<file path="src/rtl/axis_frame_packer.sv">
// rtl/axis_frame_packer.sv - packs result words into AXI4-Stream packets with length/flush/timeout framing
module axis_frame_packer #(
  parameter int DATA_WIDTH = 64,
  parameter int LEN_WIDTH  = 16,
  parameter int TO_WIDTH   = 16
) (
  input  logic                  clk,
  input  logic                  rst,
  input  logic [LEN_WIDTH-1:0]  cfg_frame_len,
  input  logic [TO_WIDTH-1:0]   cfg_timeout,
  input  logic                  flush,
  input  logic                  in_valid,
  output logic                  in_ready,
  input  logic [DATA_WIDTH-1:0] in_data,
  output logic                  m_axis_tvalid,
  input  logic                  m_axis_tready,
  output logic [DATA_WIDTH-1:0] m_axis_tdata,
  output logic                  m_axis_tlast,
  output logic [31:0]           pkt_count,
  output logic                  busy
);

  // Pending stage: holds the newest word until we know whether it ends the packet.
  logic                  p_valid;
  logic                  p_last;
  logic [DATA_WIDTH-1:0] p_data;

  // Framing state: words already taken in this packet, and the length latched on its first word.
  logic [LEN_WIDTH-1:0]  cnt;
  logic [LEN_WIDTH-1:0]  len_q;
  logic [TO_WIDTH-1:0]   idle_cnt;

  logic                  o_load_ok;
  logic                  accept;
  logic                  xfer;
  logic [LEN_WIDTH-1:0]  len_eff;
  logic [LEN_WIDTH-1:0]  cnt_inc;
  logic                  in_last;
  logic                  idle_inc;
  logic                  timeout_hit;
  logic                  close_pending;

  // Handshake, framing decisions and late-close requests for the pending word.
  always_comb begin
    o_load_ok     = !m_axis_tvalid || m_axis_tready;
    in_ready      = !rst && (!p_valid || o_load_ok);
    accept        = in_valid && in_ready;
    // A non-last pending word may only leave once its successor arrives,
    // otherwise the tlast decision for it would be lost.
    xfer          = p_valid && o_load_ok && (p_last || accept);
    // The first word of a packet uses the live config; later words use the latched copy.
    len_eff       = (cnt == '0) ? cfg_frame_len : len_q;
    cnt_inc       = cnt + LEN_WIDTH'(1);
    in_last       = flush || ((len_eff != '0) && (cnt_inc == len_eff));
    idle_inc      = p_valid && !p_last && !accept;
    timeout_hit   = idle_inc && (cfg_timeout != '0) &&
                    ((idle_cnt + TO_WIDTH'(1)) == cfg_timeout);
    // Flush/timeout with no new word closes the packet on the word already held;
    // with nothing held, or the held word already last, there is nothing to close.
    close_pending = !accept && p_valid && !p_last && (flush || timeout_hit);
    busy          = p_valid || m_axis_tvalid;
  end

  // Pending stage: refill on accept, drain on transfer, mark last on a late close.
  always_ff @(posedge clk) begin
    if (rst) begin
      p_valid <= 1'b0;
      p_last  <= 1'b0;
      p_data  <= '0;
    end else if (accept) begin
      p_valid <= 1'b1;
      p_last  <= in_last;
      p_data  <= in_data;
    end else if (xfer) begin
      p_valid <= 1'b0;
      p_last  <= 1'b0;
    end else if (close_pending) begin
      p_last  <= 1'b1;
    end
  end

  // Word counter and per-packet length latch; both restart after any last word.
  always_ff @(posedge clk) begin
    if (rst) begin
      cnt   <= '0;
      len_q <= '0;
    end else if (accept) begin
      if (cnt == '0) begin
        len_q <= cfg_frame_len;
      end
      cnt <= in_last ? '0 : cnt_inc;
    end else if (close_pending) begin
      cnt <= '0;
    end
  end

  // Idle timer: runs only while an open (non-last) word is waiting for a successor.
  always_ff @(posedge clk) begin
    if (rst) begin
      idle_cnt <= '0;
    end else if (idle_inc) begin
      idle_cnt <= idle_cnt + TO_WIDTH'(1);
    end else begin
      idle_cnt <= '0;
    end
  end

  // Output register: loads from the pending stage, holds steady while stalled.
  always_ff @(posedge clk) begin
    if (rst) begin
      m_axis_tvalid <= 1'b0;
      m_axis_tlast  <= 1'b0;
      m_axis_tdata  <= '0;
    end else if (xfer) begin
      m_axis_tvalid <= 1'b1;
      m_axis_tlast  <= p_last;
      m_axis_tdata  <= p_data;
    end else if (m_axis_tready) begin
      m_axis_tvalid <= 1'b0;
    end
  end

  // Completed-packet counter, bumped on each tlast handshake; free-running wrap.
  always_ff @(posedge clk) begin
    if (rst) begin
      pkt_count <= '0;
    end else if (m_axis_tvalid && m_axis_tready && m_axis_tlast) begin
      pkt_count <= pkt_count + 32'd1;
    end
  end

endmodule

</file>
<file path="config.mk">
export PLATFORM = ihp-sg13g2
export DESIGN_NAME = axis_frame_packer
export DESIGN_NICKNAME = d
export VERILOG_FILES = /design/src/rtl/axis_frame_packer.sv
export SDC_FILE = /design/constraint.sdc
export NUM_CORES = 1
export LEC_CHECK = 0
export ABC_AREA = 1
export BUFFER_PORTS_ARGS = -buffer_cell sg13g2_buf_1
export CORE_ASPECT_RATIO = 1.75
export CORE_UTILIZATION = 45
export DETAILED_ROUTE_END_ITERATION = 8
export PLACE_DENSITY = 0.68
export SLEW_MARGIN = 20
export SYNTH_ARGS = -nofsm -noshare
export SYNTH_HDL_FRONTEND = slang
export SYNTH_SLANG_ARGS = --single-unit
</file>
<file path="constraint.sdc">
create_clock -name clk -period 9 [get_ports clk]
set_input_delay 2.7 -clock clk [delete_from_list [all_inputs] [get_ports clk]]
set_output_delay 2.7 -clock clk [all_outputs]
set_load 0.005 [all_outputs]
</file>
==> flow_results.org, run 1 <==
** STA
- Final cycle utilization of the critical path :: 65.3%
- Total count of max-transition violations in the final report :: 0
- Clock period minus final worst setup slack :: 5880 ps
- Fin. Hold Viols :: 0
- The clock arrives with 5.45 ps of skew.
- In the final timing run, aggregate negative setup slack is 0 ps.
- Setup violations remaining at the end of the flow were counted as 0.
- Transition at the pin with the smallest max-transition slack :: 417 ps
- Worst slew slack as a fraction of its limit :: 83.4%
- Maximum operating frequency :: 170 MHz
- Setup repair after global routing left no endpoint under its margin.
- The max-fanout violation count is 0.

** Global route
- Antenna violations before repair :: 0
- For this run, global-route usage on Metal3 was measured as 10.8%.
- After global routing, the most crowded layer is Metal2.
- Global-route wire length before repair :: 52.0 mm
- The number of global-route vias before repair came to 8086.
- Metal2 Usage GRT :: 22.0%
- GR Layer Usage Metal4 :: 0.157%
- For this run the aggregate overflow at the end of global routing stands at 0.
- Total Routing Usage GR :: 7.97%
- Entering global routing, the biggest net connects 9 pins.

** Clock tree
- Clock root buffer master :: sg13g2_buf_8
- Sinks on Clock Net :: 212
- After clock tree synthesis, the clock-pin slew on the worst setup and hold paths is 30 ps.
- In this run the number of H-tree levels came out at 2.
- In this run, post-CTS hold repair placed 0 buffers.
- TritonCTS created 32 clock buffers.
- Resized cells post-CTS :: 0
- Longest Clk Path Bufs :: 3
- The later pin in the worst-skew pair is clocked with a latency of 300 ps.
- After clock tree synthesis, the setup repair step added 0 buffers.
- TritonCTS built the clock tree.

** Worst setup path
- Critical path's largest stage delay :: 110 ps
- Endpoint arrival time on the critical path :: 3180 ps
- The number of cells on the worst reg-to-reg path is 21.
- Worst setup path category :: in2out
- The critical path ends at in_ready.
- Critical path peak fanout :: 3
- In this run the worst setup path begins at m_axis_tready.
- Setup crit end kind :: output port
- The critical path runs through a total of 6 cells.
- Data on the critical path is required at its endpoint by 6300 ps.
- Critical Path Source Type :: primary input
- Worst path bufs/invs :: 3
- FF-to-FF setup slack :: 6090 ps
- Category of cells accounting for the largest share of critical-path delay :: simple AND/OR/NAND/NOR gates
- The startpoint identified for the worst register-to-register timing path is idle_cnt[0].
- Critical path cell sequence :: buf_1, inv_2, nand2_1, nor2_1, nor2_1, buf_1
- Cell at the slowest stage of the critical path :: sg13g2_nor2_1
- In this run the critical register-to-register path is captured at cnt[2].

** Floorplanning
- For this design the top-level I/O count stands at 201.
- The die is 186 microns wide.
- Cell row count :: 69
- The die covers 0.0555 sq mm.
- Die Ht :: 299 microns
- The design received a total of 0 well taps at floorplan.
- Initial Util :: 45.6%
- The floorplan step defined a core boundary enclosing 0.0392 sq mm.

** Yosys
- In the synthesized netlist, the number of instances is 1108.
- After synthesis, the netlist uses 27 different library cells.
- Main synth FF type :: sg13g2_dfrbpq_1
- Most used standard cell by instance count after synthesis :: sg13g2_dfrbpq_1
- Proportion of synthesized chip area in sequential cells :: 58.1%
- For this run, the number of Yosys warnings is 1.
- The average instance in the mapped netlist occupies 16.1 sq um.
- The commonest cells after synthesis are sg13g2_dfrbpq_1 (212), sg13g2_inv_1 (175), sg13g2_o21ai_1 (159), sg13g2_a21oi_1 (106).
- Area share of the leading cell type in the synthesized netlist :: 58.1%
- Number of synthesized register bits :: 212
- Ranked by total cell area, the synthesized netlist is headed by sg13g2_dfrbpq_1 (58%), sg13g2_o21ai_1 (8.1%), sg13g2_a21oi_1 (5.4%).
- Of all cell types, the one taking the most synthesized area is sg13g2_dfrbpq_1.
- The synthesized netlist occupies a cell area of 0.0179 sq mm.

** Placement
- IO buf count :: 200
- Final RePlAce weighted congestion :: 0.509
- Detail Placement HPWL :: 27.3 mm
- Including well taps, the total number of placed cells is 1543.

** Power
- Register share of total power :: 60.7%
- Total power per unit cell area :: 98.9 mW/mm^2
- Switching share of power :: 15.9%
- The analysis attributes to net switching a power of 0.000353 W.
- Leakage :: 1140 nW
- P_int :: 0.00186 W
- The clock network burns 34.1% of the power.
- Of the total power, combinational logic draws 5.2%.
- Worst supply voltage drop on vdd :: 2060 uV

** Cells and area
- Excluding fillers, the count of instances in the completed layout stands at 1577.
- Synthesis-to-finish area growth :: 25.5%
- Share of final-layout standard cells stronger than drive strength 1 :: 3.04%
- Diodes inserted :: 0
- Final net count :: 1678

** Drt
- After detailed routing, the number of vias per cell comes to 5.07.
- Post-detailed-route DRC marker count :: 0
- Iteration count of the initial detailed-routing pass :: 5
- Dividing the detail-routed wire length by the instance count gives 21.3 microns.
- After detailed routing, the total wire length is 33.5 mm.
- Antenna-violating nets left :: 0
- The detailed router placed 7995 vias in this run.
- First DRT Iteration DRCs :: 416

** Flow run
- Max cap viols :: 0

** Min path
- The worst hold path belongs to the class reg2reg.

** Outcome
- Result of the run :: completed
[sequential cells by signal (all words and copies together) (netlist names)]
name           cells
m_axis_tlast       1
cnt               16
m_axis_tvalid      1
p_valid            1
m_axis_tdata      64
len_q             16
p_last             1
idle_cnt          16
pkt_count         32
p_data            64
[final cells by class]
cell class,instances,area [sq um]
Inverter,176,960
Sequential cell,212,10400
Clock inverter,1,10.9
Timing Repair Buffer,288,2090
Fill cell,2180,16800
Clock buffer,33,1390
Multi-Input combinational cell,655,6050
Tie cell,212,1540
[stage by stage]
stage | total power, W | cell area, sq um | hold slack (ps) | utilization [%] | setup slack [ps]
after floorplan | 0.00142 | 19400 | 273 | - | 3380
after global placement | 0.00147 | 21000 | 274 | 53.7 | 3120
after detailed placement | 0.00147 | 21000 | 277 | 53.7 | 3110
after CTS | 0.00223 | 22400 | 285 | 57.2 | 3110
after global routing | 0.00228 | 22400 | 300 | 57.2 | 3060
final | 0.00222 | 22400 | 281 | 57.2 | 3120
[worst min-delay path by stage]
| stage | startpoint | endpoint | slack, ps | depth (start not counted) |
|---|---|---|---|---|
| floorplan | m_axis_tdata[63] | m_axis_tdata[63] | 270 | 2 |
| finish | m_axis_tdata[25] | m_axis_tdata[25] | 280 | 2 |
| global route | m_axis_tdata[62] | m_axis_tdata[62] | 300 | 2 |
| detailed placement | m_axis_tdata[30] | m_axis_tdata[30] | 280 | 2 |
| global placement | m_axis_tdata[35] | m_axis_tdata[35] | 270 | 2 |
| CTS | m_axis_tdata[25] | m_axis_tdata[25] | 290 | 2 |
[cells in the final DEF, fill, tap and decap left out, drive strengths merged, types with 18 or more instances in the layout]
cell type / n
tiehi: 212
xnor2: 31
nand3: 74
xor2: 18
nand2: 73
nor3: 47
nor2b: 18
nor2: 75
o21ai: 159
dfrbpq: 212
buf: 321
nand2b: 29
a21oi: 106
inv: 177
[per-layer routing]
metal	vias up	wire, microns
Metal1	4485	-
Metal4	0	891
Metal2	3404	20000
Metal3	106	12700
Metal5	-	0
[power by group through the flow]
stage	registers [W]	clock network, W	logic (W)
detailed placement	0.00136	0	0.000115
global placement	0.00136	0	0.000114
floorplan	0.00135	0	0.0000703
finish	0.00135	0.000756	0.000116
global route	0.00135	0.000799	0.000134
CTS	0.00135	0.000767	0.000116
[worst reg2reg max path: cells and delay by family, from the launching register on]
kind,cells,stage delay [ps]
AND/OR/NAND/NOR,15,1880
buffers and inverters,3,390
XOR/XNOR,2,240
AO/OA/AOI/OAI,1,60
flip-flops,1,240
[logic make-up (layout without fill, tap and decap cells)]
kind of cell	count (synthesis)	count (layout)	synth area share [%]
AND/OR/NAND/NOR	339	339	16.3
buffers and inverters	240	498	8.00
AO/OA/AOI/OAI	267	267	13.6
other	1	212	0.0406
XOR/XNOR	49	49	3.98
flip-flops	212	212	58.1
No activity file was read; power rests on OpenSTA's default activity.
==> inputs of run 2 (changes only) <==
- ABC_AREA: 1 -> 0
- PLACE_DENSITY: 0.68 -> 0.7
- clock period: 9 -> 4.96 ns (I/O delays scaled with it)
==> flow_results.org, run 2 <==
** Clock tree
- Longest Clk Path Bufs :: 3 (unchanged)
- The clock slew seen by the registers of the worst setup and hold paths came to 30 ps (about the same).
- The TritonCTS buffer count came to 32 (unchanged).
- TritonCTS built the clock tree.
- The clock sink count came to 212 (unchanged).
- The number of setup buffers added after CTS was 0 (unchanged).
- Clock root buffer master :: sg13g2_buf_8
- Post-CTS Hold Fix Bufs :: 0 (unchanged)
- Resized cells post-CTS :: 0 (unchanged)
- Source-to-sink clock delay at the later pin of the worst-skew pair :: 310 ps (about the same)
- The count of H-tree levels built during CTS came to 2 (unchanged).

** Power
- P_int :: 0.00335 W (+80%)
- Reported net switching power :: 0.000641 W (+82%)
- Leakage :: 1240 nW (+8.3%)
- Share of total power in combinational logic :: 4.8% (-0.4 points)
- Register share of total power :: 60.5% (-0.2 points)
- Total power per unit cell area :: 170 mW/mm^2 (+72%)
- Switching share of power :: 16.1% (+0.15 points)
- Worst supply voltage drop on vdd :: 5180 uV (+150%)
- The power share of the clock group came to 34.7% (+0.6 points).

** Worst setup path
- The stage delay of the slowest cell on the critical path is 350 ps (+240 ps).
- Category of cells accounting for the largest share of critical-path delay :: simple AND/OR/NAND/NOR gates
- Cell at the slowest stage of the critical path :: sg13g2_nand4_1
- Walking the worst path, the cells encountered are buf_1, nand4_1, nor4_2, nand4_1, nor4_2, nand4_1, nor4_2, nand4_1, xor2_1, nor2_2.
- STA classifies the critical path endpoint as a register.
- By instance count, the cell type seen most on the critical path is sg13g2_nand4_1.
- Critical Path Source Type :: primary input
- The number of buffers and inverters on the critical path is 1 (-2).
- The top fanout value on the critical path came to 6 (+3).
- Endpoint arrival time on the critical path :: 3750 ps (+570 ps)
- The required time of the critical path was 5150 ps (-1150 ps).
- Worst setup path category :: in2reg

** Yosys
- The count of unique library cells instantiated by Yosys was 35 (+30%).
- Synthesized area per cell :: 16.3 sq um (+0.78%)
- Number of synthesized register bits :: 212 (unchanged)
- In the post-synthesis netlist, the biggest area contributors are sg13g2_dfrbpq_1 (54%), sg13g2_nand2_1 (12%), sg13g2_o21ai_1 (5.1%).
- Post-synthesis cell count :: 1175 (+6.0%)
- The portion of synthesized cell area occupied by the leading cell type came to 54.4% (-3.7 points).
- Most frequent cells after synthesis :: sg13g2_nand2_1 (327), sg13g2_dfrbpq_1 (212), sg13g2_o21ai_1 (108), sg13g2_buf_1 (90), sg13g2_a21oi_1 (79)
- The number of synthesis warnings came to 1 (unchanged).
- Of all cell types, the one taking the most synthesized area is sg13g2_dfrbpq_1.
- The post-synthesis cell area is 0.0191 sq mm (+6.9%).
- By instance count, the leading cell after synthesis is sg13g2_nand2_1.
- Proportion of synthesized chip area in sequential cells :: 54.4% (-3.7 points)
- Main synth FF type :: sg13g2_dfrbpq_1

** Drt
- Total via count in the routed design :: 8559 (+7.1%)
- The number of DRC violations after detailed routing is 0 (unchanged).
- The wire length reported by the detailed router was 37.5 mm (+12%).
- Routed length on Metal2 :: 21.4 mm (+7.2%)
- Vias per cell :: 5.31 (+4.7%)
- The iteration-0 DRC count of the detailed router was 479 (+15%).
- The number of detailed-route iterations in the first pass came to 5 (unchanged).
- The number of routed nets with antenna violations is 0 (unchanged).
- The mean routed wirelength per cell was 23.3 microns (+9.4%).
- The Metal3 routed wirelength came to 15.1 mm (+19%).
- The total length of routed Metal4 wires is 980 microns (+10%).

** STA
- The final hold violation count is 0 (unchanged).
- Derived from the worst setup path, the maximum achievable clock frequency is 281 MHz.
- The worst path uses 71.8% of the clock period.
- Transition at the pin with the smallest max-transition slack :: 533 ps (+116 ps)
- Pins over their fanout limit :: 0 (unchanged)
- Counting I/O delays and the setup requirement, the final critical path takes 3560 ps.
- Setup repair after global routing left no endpoint under its margin.
- The worst setup skew after layout came to 15.4 ps (+9.94 ps).
- Total count of max-transition violations in the final report :: 0 (unchanged)
- Worst slew slack as a fraction of its limit :: 78.8% (-4.6 points)
- Count of endpoints failing setup in the final report :: 0 (unchanged)
- The worst hold margin came to 286 ps (+5.32 ps).
- Final setup TNS :: 0 ps (unchanged)

** Floorplanning
- The tap cell count was 0 (unchanged).
- Cell row count :: 71 (+2.9%)
- Initial Util :: 45.9% (+0.29 points)
- Die Ht :: 308 microns (+3.0%)
- The chip width came to 191 microns (+2.7%).
- Core area :: 0.0416 sq mm (+6.2%)
- The die area came to 0.0587 sq mm (+5.8%).
- The count of pins on the block boundary came to 201 (unchanged).

** Cells and area
- The largest registers in the layout are m_axis_tdata: 64 flops, p_data: 64 flops, pkt_count: 32 flops.
- Most frequent cells in the layout :: sg13g2_nand2_1 (327), sg13g2_buf_1 (284), sg13g2_dfrbpq_1 (212), sg13g2_tiehi (212), sg13g2_o21ai_1 (108)
- The footprint of the multi-input gates is 0.00788 sq mm (+30%).
- Final net count :: 1714 (+2.1%)
- The final design area excluding fillers was 0.0234 sq mm (+4.5%).
- Diodes inserted :: 0 (unchanged)
- The final cell utilization of the core came to 56.3% (-0.93 points).
- The number of inserted filler cells in the final layout is 2295 (+5.3%).
- Share of final-layout standard cells stronger than drive strength 1 :: 2.85% (-0.19 points)
- Leaving out fill and tap cells, the most frequent cell in the layout is sg13g2_nand2_1.
- Compared with the post-synthesis result, the final layout area differs by 22.6%.
- The combined flip-flop and latch cell area came to 0.0104 sq mm (unchanged).

** Global route
- Vias in the first global route :: 8732 (+8.0%)
- Total Routing Usage GR :: 8.57% (+0.61 points)
- The total congestion overflow after global routing is 0 (unchanged).
- Antenna violations before repair :: 0 (unchanged)
- The first-pass GRT wire length was 58.9 mm (+13%).
- Maximum number of pins on one net before global-route repair :: 9 (unchanged)

** Min path
- The min-delay analysis places its worst path in the category reg2reg.

** Placement
- Placed standard-cell area :: 0.0220 sq mm (+4.8%)
- IO buf count :: 200 (unchanged)
- Detail Placement HPWL :: 30.4 mm (+11%)
- The global placer's final weighted congestion was 0.544 (+6.8%).

** Flow run
- The max-capacitance violation count is 0 (unchanged).

** Outcome
- Result of the run :: completed
==> run 2: area by class of cell <==
type	instances	area share, %
flip-flops and latches	212	44.3
multi-input cells	841	33.6
repair buffers	285	8.84
tie cells	212	6.57
clock buffers	33	5.92
inverters	29	0.674
clock inverters	1	0.0465
==> run 2: power by group through the flow <==
stage	registers [W]	clock network, W	logic, W
2_1_floorplan	0.00242	0	0.000124
5_1_grt	0.00242	0.00147	0.000220
4_1_cts	0.00241	0.00140	0.000191
3_3_place_gp	0.00243	0	0.000188
3_5_place_dp	0.00243	0	0.000190
6_report	0.00241	0.00139	0.000192
==> run 2: final timing paths <==
| kind | startpoint | endpoint | slack (ps) | cells past startpoint |
|---|---|---|---|---|
| worst min register to register | p_data[54] | m_axis_tdata[54] | 290 | 2 |
| worst min-delay path | p_data[54] | m_axis_tdata[54] | 290 | 2 |
| worst max register to register | cnt[2] | cnt[5] | 2090 | 13 |
| worst max-delay path | m_axis_tready | pkt_count[31] | 1400 | 10 |
==> run 2: kinds of logic (layout without fill, tap and decap cells) <==
family | count (synthesis) | in the layout | synth area share (%)
AOI/OAI and AO/OA | 194 | 194 | 9.35
DFF | 212 | 212 | 54.4
and+or+nand+nor | 539 | 539 | 23.0
xor gates and xnor gates | 80 | 80 | 6.08
muxes | 28 | 28 | 2.76
other | 1 | 212 | 0.0380
buffers and inverters | 121 | 348 | 4.37
==> run 2: metrics by stage <==
stage	total power, W	worst slack, ps	std cells
floorplan	0.00255	1670	1386
global placement	0.00262	1080	1579
detailed placement	0.00262	1020	1579
CTS	0.00401	1350	1613
global route	0.00411	1090	1613
finish	0.00399	1400	1613
==> run 2: worst reg2reg max path: stages, from the launching register on <==
cell and delay (ps):
sg13g2_dfrbpq_1 230, sg13g2_nor4_1 210, sg13g2_nand4_1 500, sg13g2_buf_1 280, sg13g2_buf_1 190, sg13g2_mux2_1 190, sg13g2_xnor2_1 100, sg13g2_nand4_1 120
sg13g2_nor4_1 190, sg13g2_a21oi_1 230, sg13g2_buf_1 180, sg13g2_buf_1 160, sg13g2_a21oi_1 110, sg13g2_o21ai_1 70
==> run 2: layer usage <==
metal | track usage (%) | share of wire (%) | up-vias
Metal2 | 23.2 | 57 | 3714
Metal4 | 0.158 | 2.6 | 0
Metal3 | 12.1 | 40 | 140
Metal1 | - | - | 4705
Metal5 | 0 | 0 | -
==> inputs of run 3 (changes only) <==
- ABC_AREA: 0 -> 1
- PLACE_DENSITY: 0.7 -> 0.68
- clock period: 4.96 -> 3.33 ns (I/O delays scaled with it)
==> flow_results.org, run 3 (synthesized netlist as in run 1, its figures left out) <==
** STA
- The number of failing setup endpoints in the final timing report is 0 (unchanged).
- The actual slew at the worst max-slew pin came to 378 ps (-155 ps).
- Final critical-path setup slack :: 257 ps (-1140 ps)
- The max-fanout violation count is 0 (unchanged).
- Unrepaired setup endpoints after global routing :: false
- Worst clock skew :: 6.97 ps (-8.42 ps)
- Timing would allow up to 325 MHz.
- The routed design could run at a clock period as short as 3070 ps.
- Final cycle utilization of the critical path :: 92.3%
- Total count of max-transition violations in the final report :: 0 (unchanged)
- Worst slew slack as a fraction of its limit :: 84.9% (+6.2 points)
- The final hold violation count was 0 (unchanged).

** Worst setup path
- The arrival time of the worst setup path came to 3260 ps (-490 ps).
- Cell at the slowest stage of the critical path :: sg13g2_nor3_2
- The most numerous cell type found on the critical path is sg13g2_nor3_2.
- Critical path cell sequence :: buf_1, inv_2, nor2_2, nand3_1, nor3_2, nand4_1, nor3_2, nand4_1, nor3_2, nand4_1, nor3_2, nand4_1, nor3_2, nand3_1, nand2b_2, nor2b_2
- STA classifies the critical path startpoint as a primary input.
- STA classifies the critical path endpoint as a register.
- Worst path required time :: 3510 ps (-1640 ps)
- By startpoint and endpoint, the worst setup path is classified as in2reg.
- Critical path peak fanout :: 6 (unchanged)
- The stage delay of the slowest cell on the critical path came to 230 ps (-120 ps).

** Power
- Share of total power in combinational logic :: 5.3% (+0.5 points)
- The static leakage power came to 1140 nW (-7.9%).
- The power share of the clock group is 34.1% (-0.6 points).
- The design internal power came to 0.00504 W (+50%).
- The maximum vdd drop was 3570 uV (-31%).
- The net switching share of the total power was 16.0% (-0.069 points).
- Reported net switching power :: 0.000960 W (+50%)
- The power density relative to cell area is 267 mW/mm^2 (+57%).
- The sequential cell fraction of total power is 60.7% (+0.2 points).

** Cells and area
- Most frequent cells in the layout :: sg13g2_buf_1 (290), sg13g2_dfrbpq_1 (212), sg13g2_tiehi (212), sg13g2_inv_1 (175), sg13g2_o21ai_1 (159)
- Post-route cell area :: 0.0225 sq mm (-4.1%)
- The number of inserted filler cells in the final layout came to 2200 (-4.1%).
- The antenna diode instance count came to 0 (unchanged).
- The fraction of layout cells with a size suffix above 1 came to 3.28% (+0.43 points).
- Final net count :: 1684 (-1.8%)
- Leading cell type in the layout, fill and taps excluded :: sg13g2_buf_1
- The largest registers in the layout are m_axis_tdata: 64 flops, p_data: 64 flops, pkt_count: 32 flops.
- Synthesis-to-finish area growth :: 25.7%

** Floorplanning
- Total I/O pin count :: 201 (unchanged)
- Core area :: 0.0392 sq mm (-5.8%)
- Inserted tap cell count :: 0 (unchanged)
- The die height was 299 microns (-2.9%).
- The cell row count is 69 (-2.8%).
- The starting density of the core is 45.6% (-0.29 points).
- Die area :: 0.0555 sq mm (-5.5%)
- The chip width was 186 microns (-2.7%).

** Clock tree
- The clock sink count came to 212 (unchanged).
- TritonCTS built the clock tree.
- Longest Clk Path Bufs :: 3 (unchanged)
- Clock root buffer master :: sg13g2_buf_8
- The TritonCTS buffer count was 32 (unchanged).
- Resized cells post-CTS :: 0 (unchanged)
- The clock slew seen by the registers of the worst setup and hold paths came to 30 ps (about the same).
- The count of H-tree levels built during CTS is 2 (unchanged).
- The clock insertion delay at the later pin of the skew report came to 300 ps (about the same).
- The count of hold buffers inserted by post-cts repair is 0 (unchanged).
- Buffer count from post-CTS setup fixing :: 0 (unchanged)

** Placement
- The post-place instance area came to 0.0211 sq mm (-4.3%).
- The worst setup timing slack at the placement stage was -40.5 ps (-1060 ps).
- The global placer's final weighted congestion is 0.519 (-4.5%).
- IO buf count :: 200 (unchanged)
- Detail Placement HPWL :: 28.4 mm (-6.6%)

** Outcome
- Result of the run :: completed

** Drt
- Iteration count of the initial detailed-routing pass :: 5 (unchanged)
- The average vias per placed instance came to 5.16 (-2.8%).
- The wire length reported by the detailed router is 34.6 mm (-7.7%).
- Antenna-violating nets left :: 0 (unchanged)
- First DRT Iteration DRCs :: 474 (-1.0%)
- Post-detailed-route DRC marker count :: 0 (unchanged)
- Final routed wire length divided by cell count :: 21.9 microns (-6.0%)
- Total via count in the routed design :: 8161 (-4.7%)

** Global route
- Global-route wire length before repair :: 53.7 mm (-8.9%)
- The number of antenna violations at the first check in global routing came to 0 (unchanged).
- Total grt overflow :: 0 (unchanged)
- The number of global-route vias before repair is 8142 (-6.8%).
- The largest net degree at the start of global routing was 9 (unchanged).
- Total Routing Usage GR :: 8.31% (-0.26 points)

** Flow run
- The max-capacitance violation count came to 0 (unchanged).

** Min path
- Type of the tightest min-delay check :: reg2reg
[run 3: cell count changes in the layout (fill, tap and decap cells not counted), sizes merged, moves of 10 or more]
cell	change
nand3	+54
a21oi	+27
nand2b	+21
xor2	-15
inv	+147
o21ai	+51
xnor2	-16
or2	-10
nand2	-256
nor4	-20
nor3	+31
mux2	-27
[run 3: path summary, 6_finish.rpt]
path | startpoint | to | slack, ps | depth (start not counted)
setup reg to reg | cnt[0] | p_last | 510 | 21
setup / recovery | m_axis_tready | pkt_count[31] | 260 | 16
hold / removal | m_axis_tdata[32] | m_axis_tdata[32] | 280 | 2
hold reg to reg | m_axis_tdata[32] | m_axis_tdata[32] | 280 | 2
[run 3: through the flow]
| step | power [W] | hold slack (ps) | cells | setup TNS, ps | utilization, % |
|---|---|---|---|---|---|
| floorplan | 0.00385 | 273 | 1319 | 0 | - |
| finish | 0.00600 | 282 | 1583 | 0 | 57.4 |
| CTS | 0.00604 | 285 | 1583 | 0 | 57.4 |
| detailed placement | 0.00398 | 277 | 1549 | -49.5 | 53.8 |
| global route | 0.00618 | 301 | 1583 | 0 | 57.4 |
| global placement | 0.00398 | 274 | 1549 | 0 | 53.8 |
[run 3: metal layers]
layer,track usage (%),vias to the layer above,wire length [microns]
Metal5,0,-,0
Metal4,0.189,0,1130
Metal3,11.0,155,13000
Metal2,23.2,3496,20500
Metal1,-,4510,-
[run 3: area by class of cell]
| type | count | area, sq um | area share [%] |
|---|---|---|---|
| sequential | 212 | 10400 | 46.2 |
| multi-input combinational | 655 | 6050 | 26.9 |
| timing repair buffer | 294 | 2140 | 9.52 |
| tie | 212 | 1540 | 6.84 |
| clock buffer | 33 | 1390 | 6.17 |
| inverter | 176 | 960 | 4.27 |
| clock inverter | 1 | 10.9 | 0.0484 |
[run 3: power by group through the flow]
stage	logic, W	registers [W]	clock network [W]
detailed placement	0.000315	0.00367	0
floorplan	0.000190	0.00366	0
CTS	0.000317	0.00364	0.00208
global placement	0.000310	0.00367	0
global route	0.000365	0.00365	0.00217
finish	0.000317	0.00364	0.00204
[run 3: critical path: cells and delay by family]
kind                   cells  cell delay, ps
buffers and inverters      2             100
and+or+nand+nor           14            2160
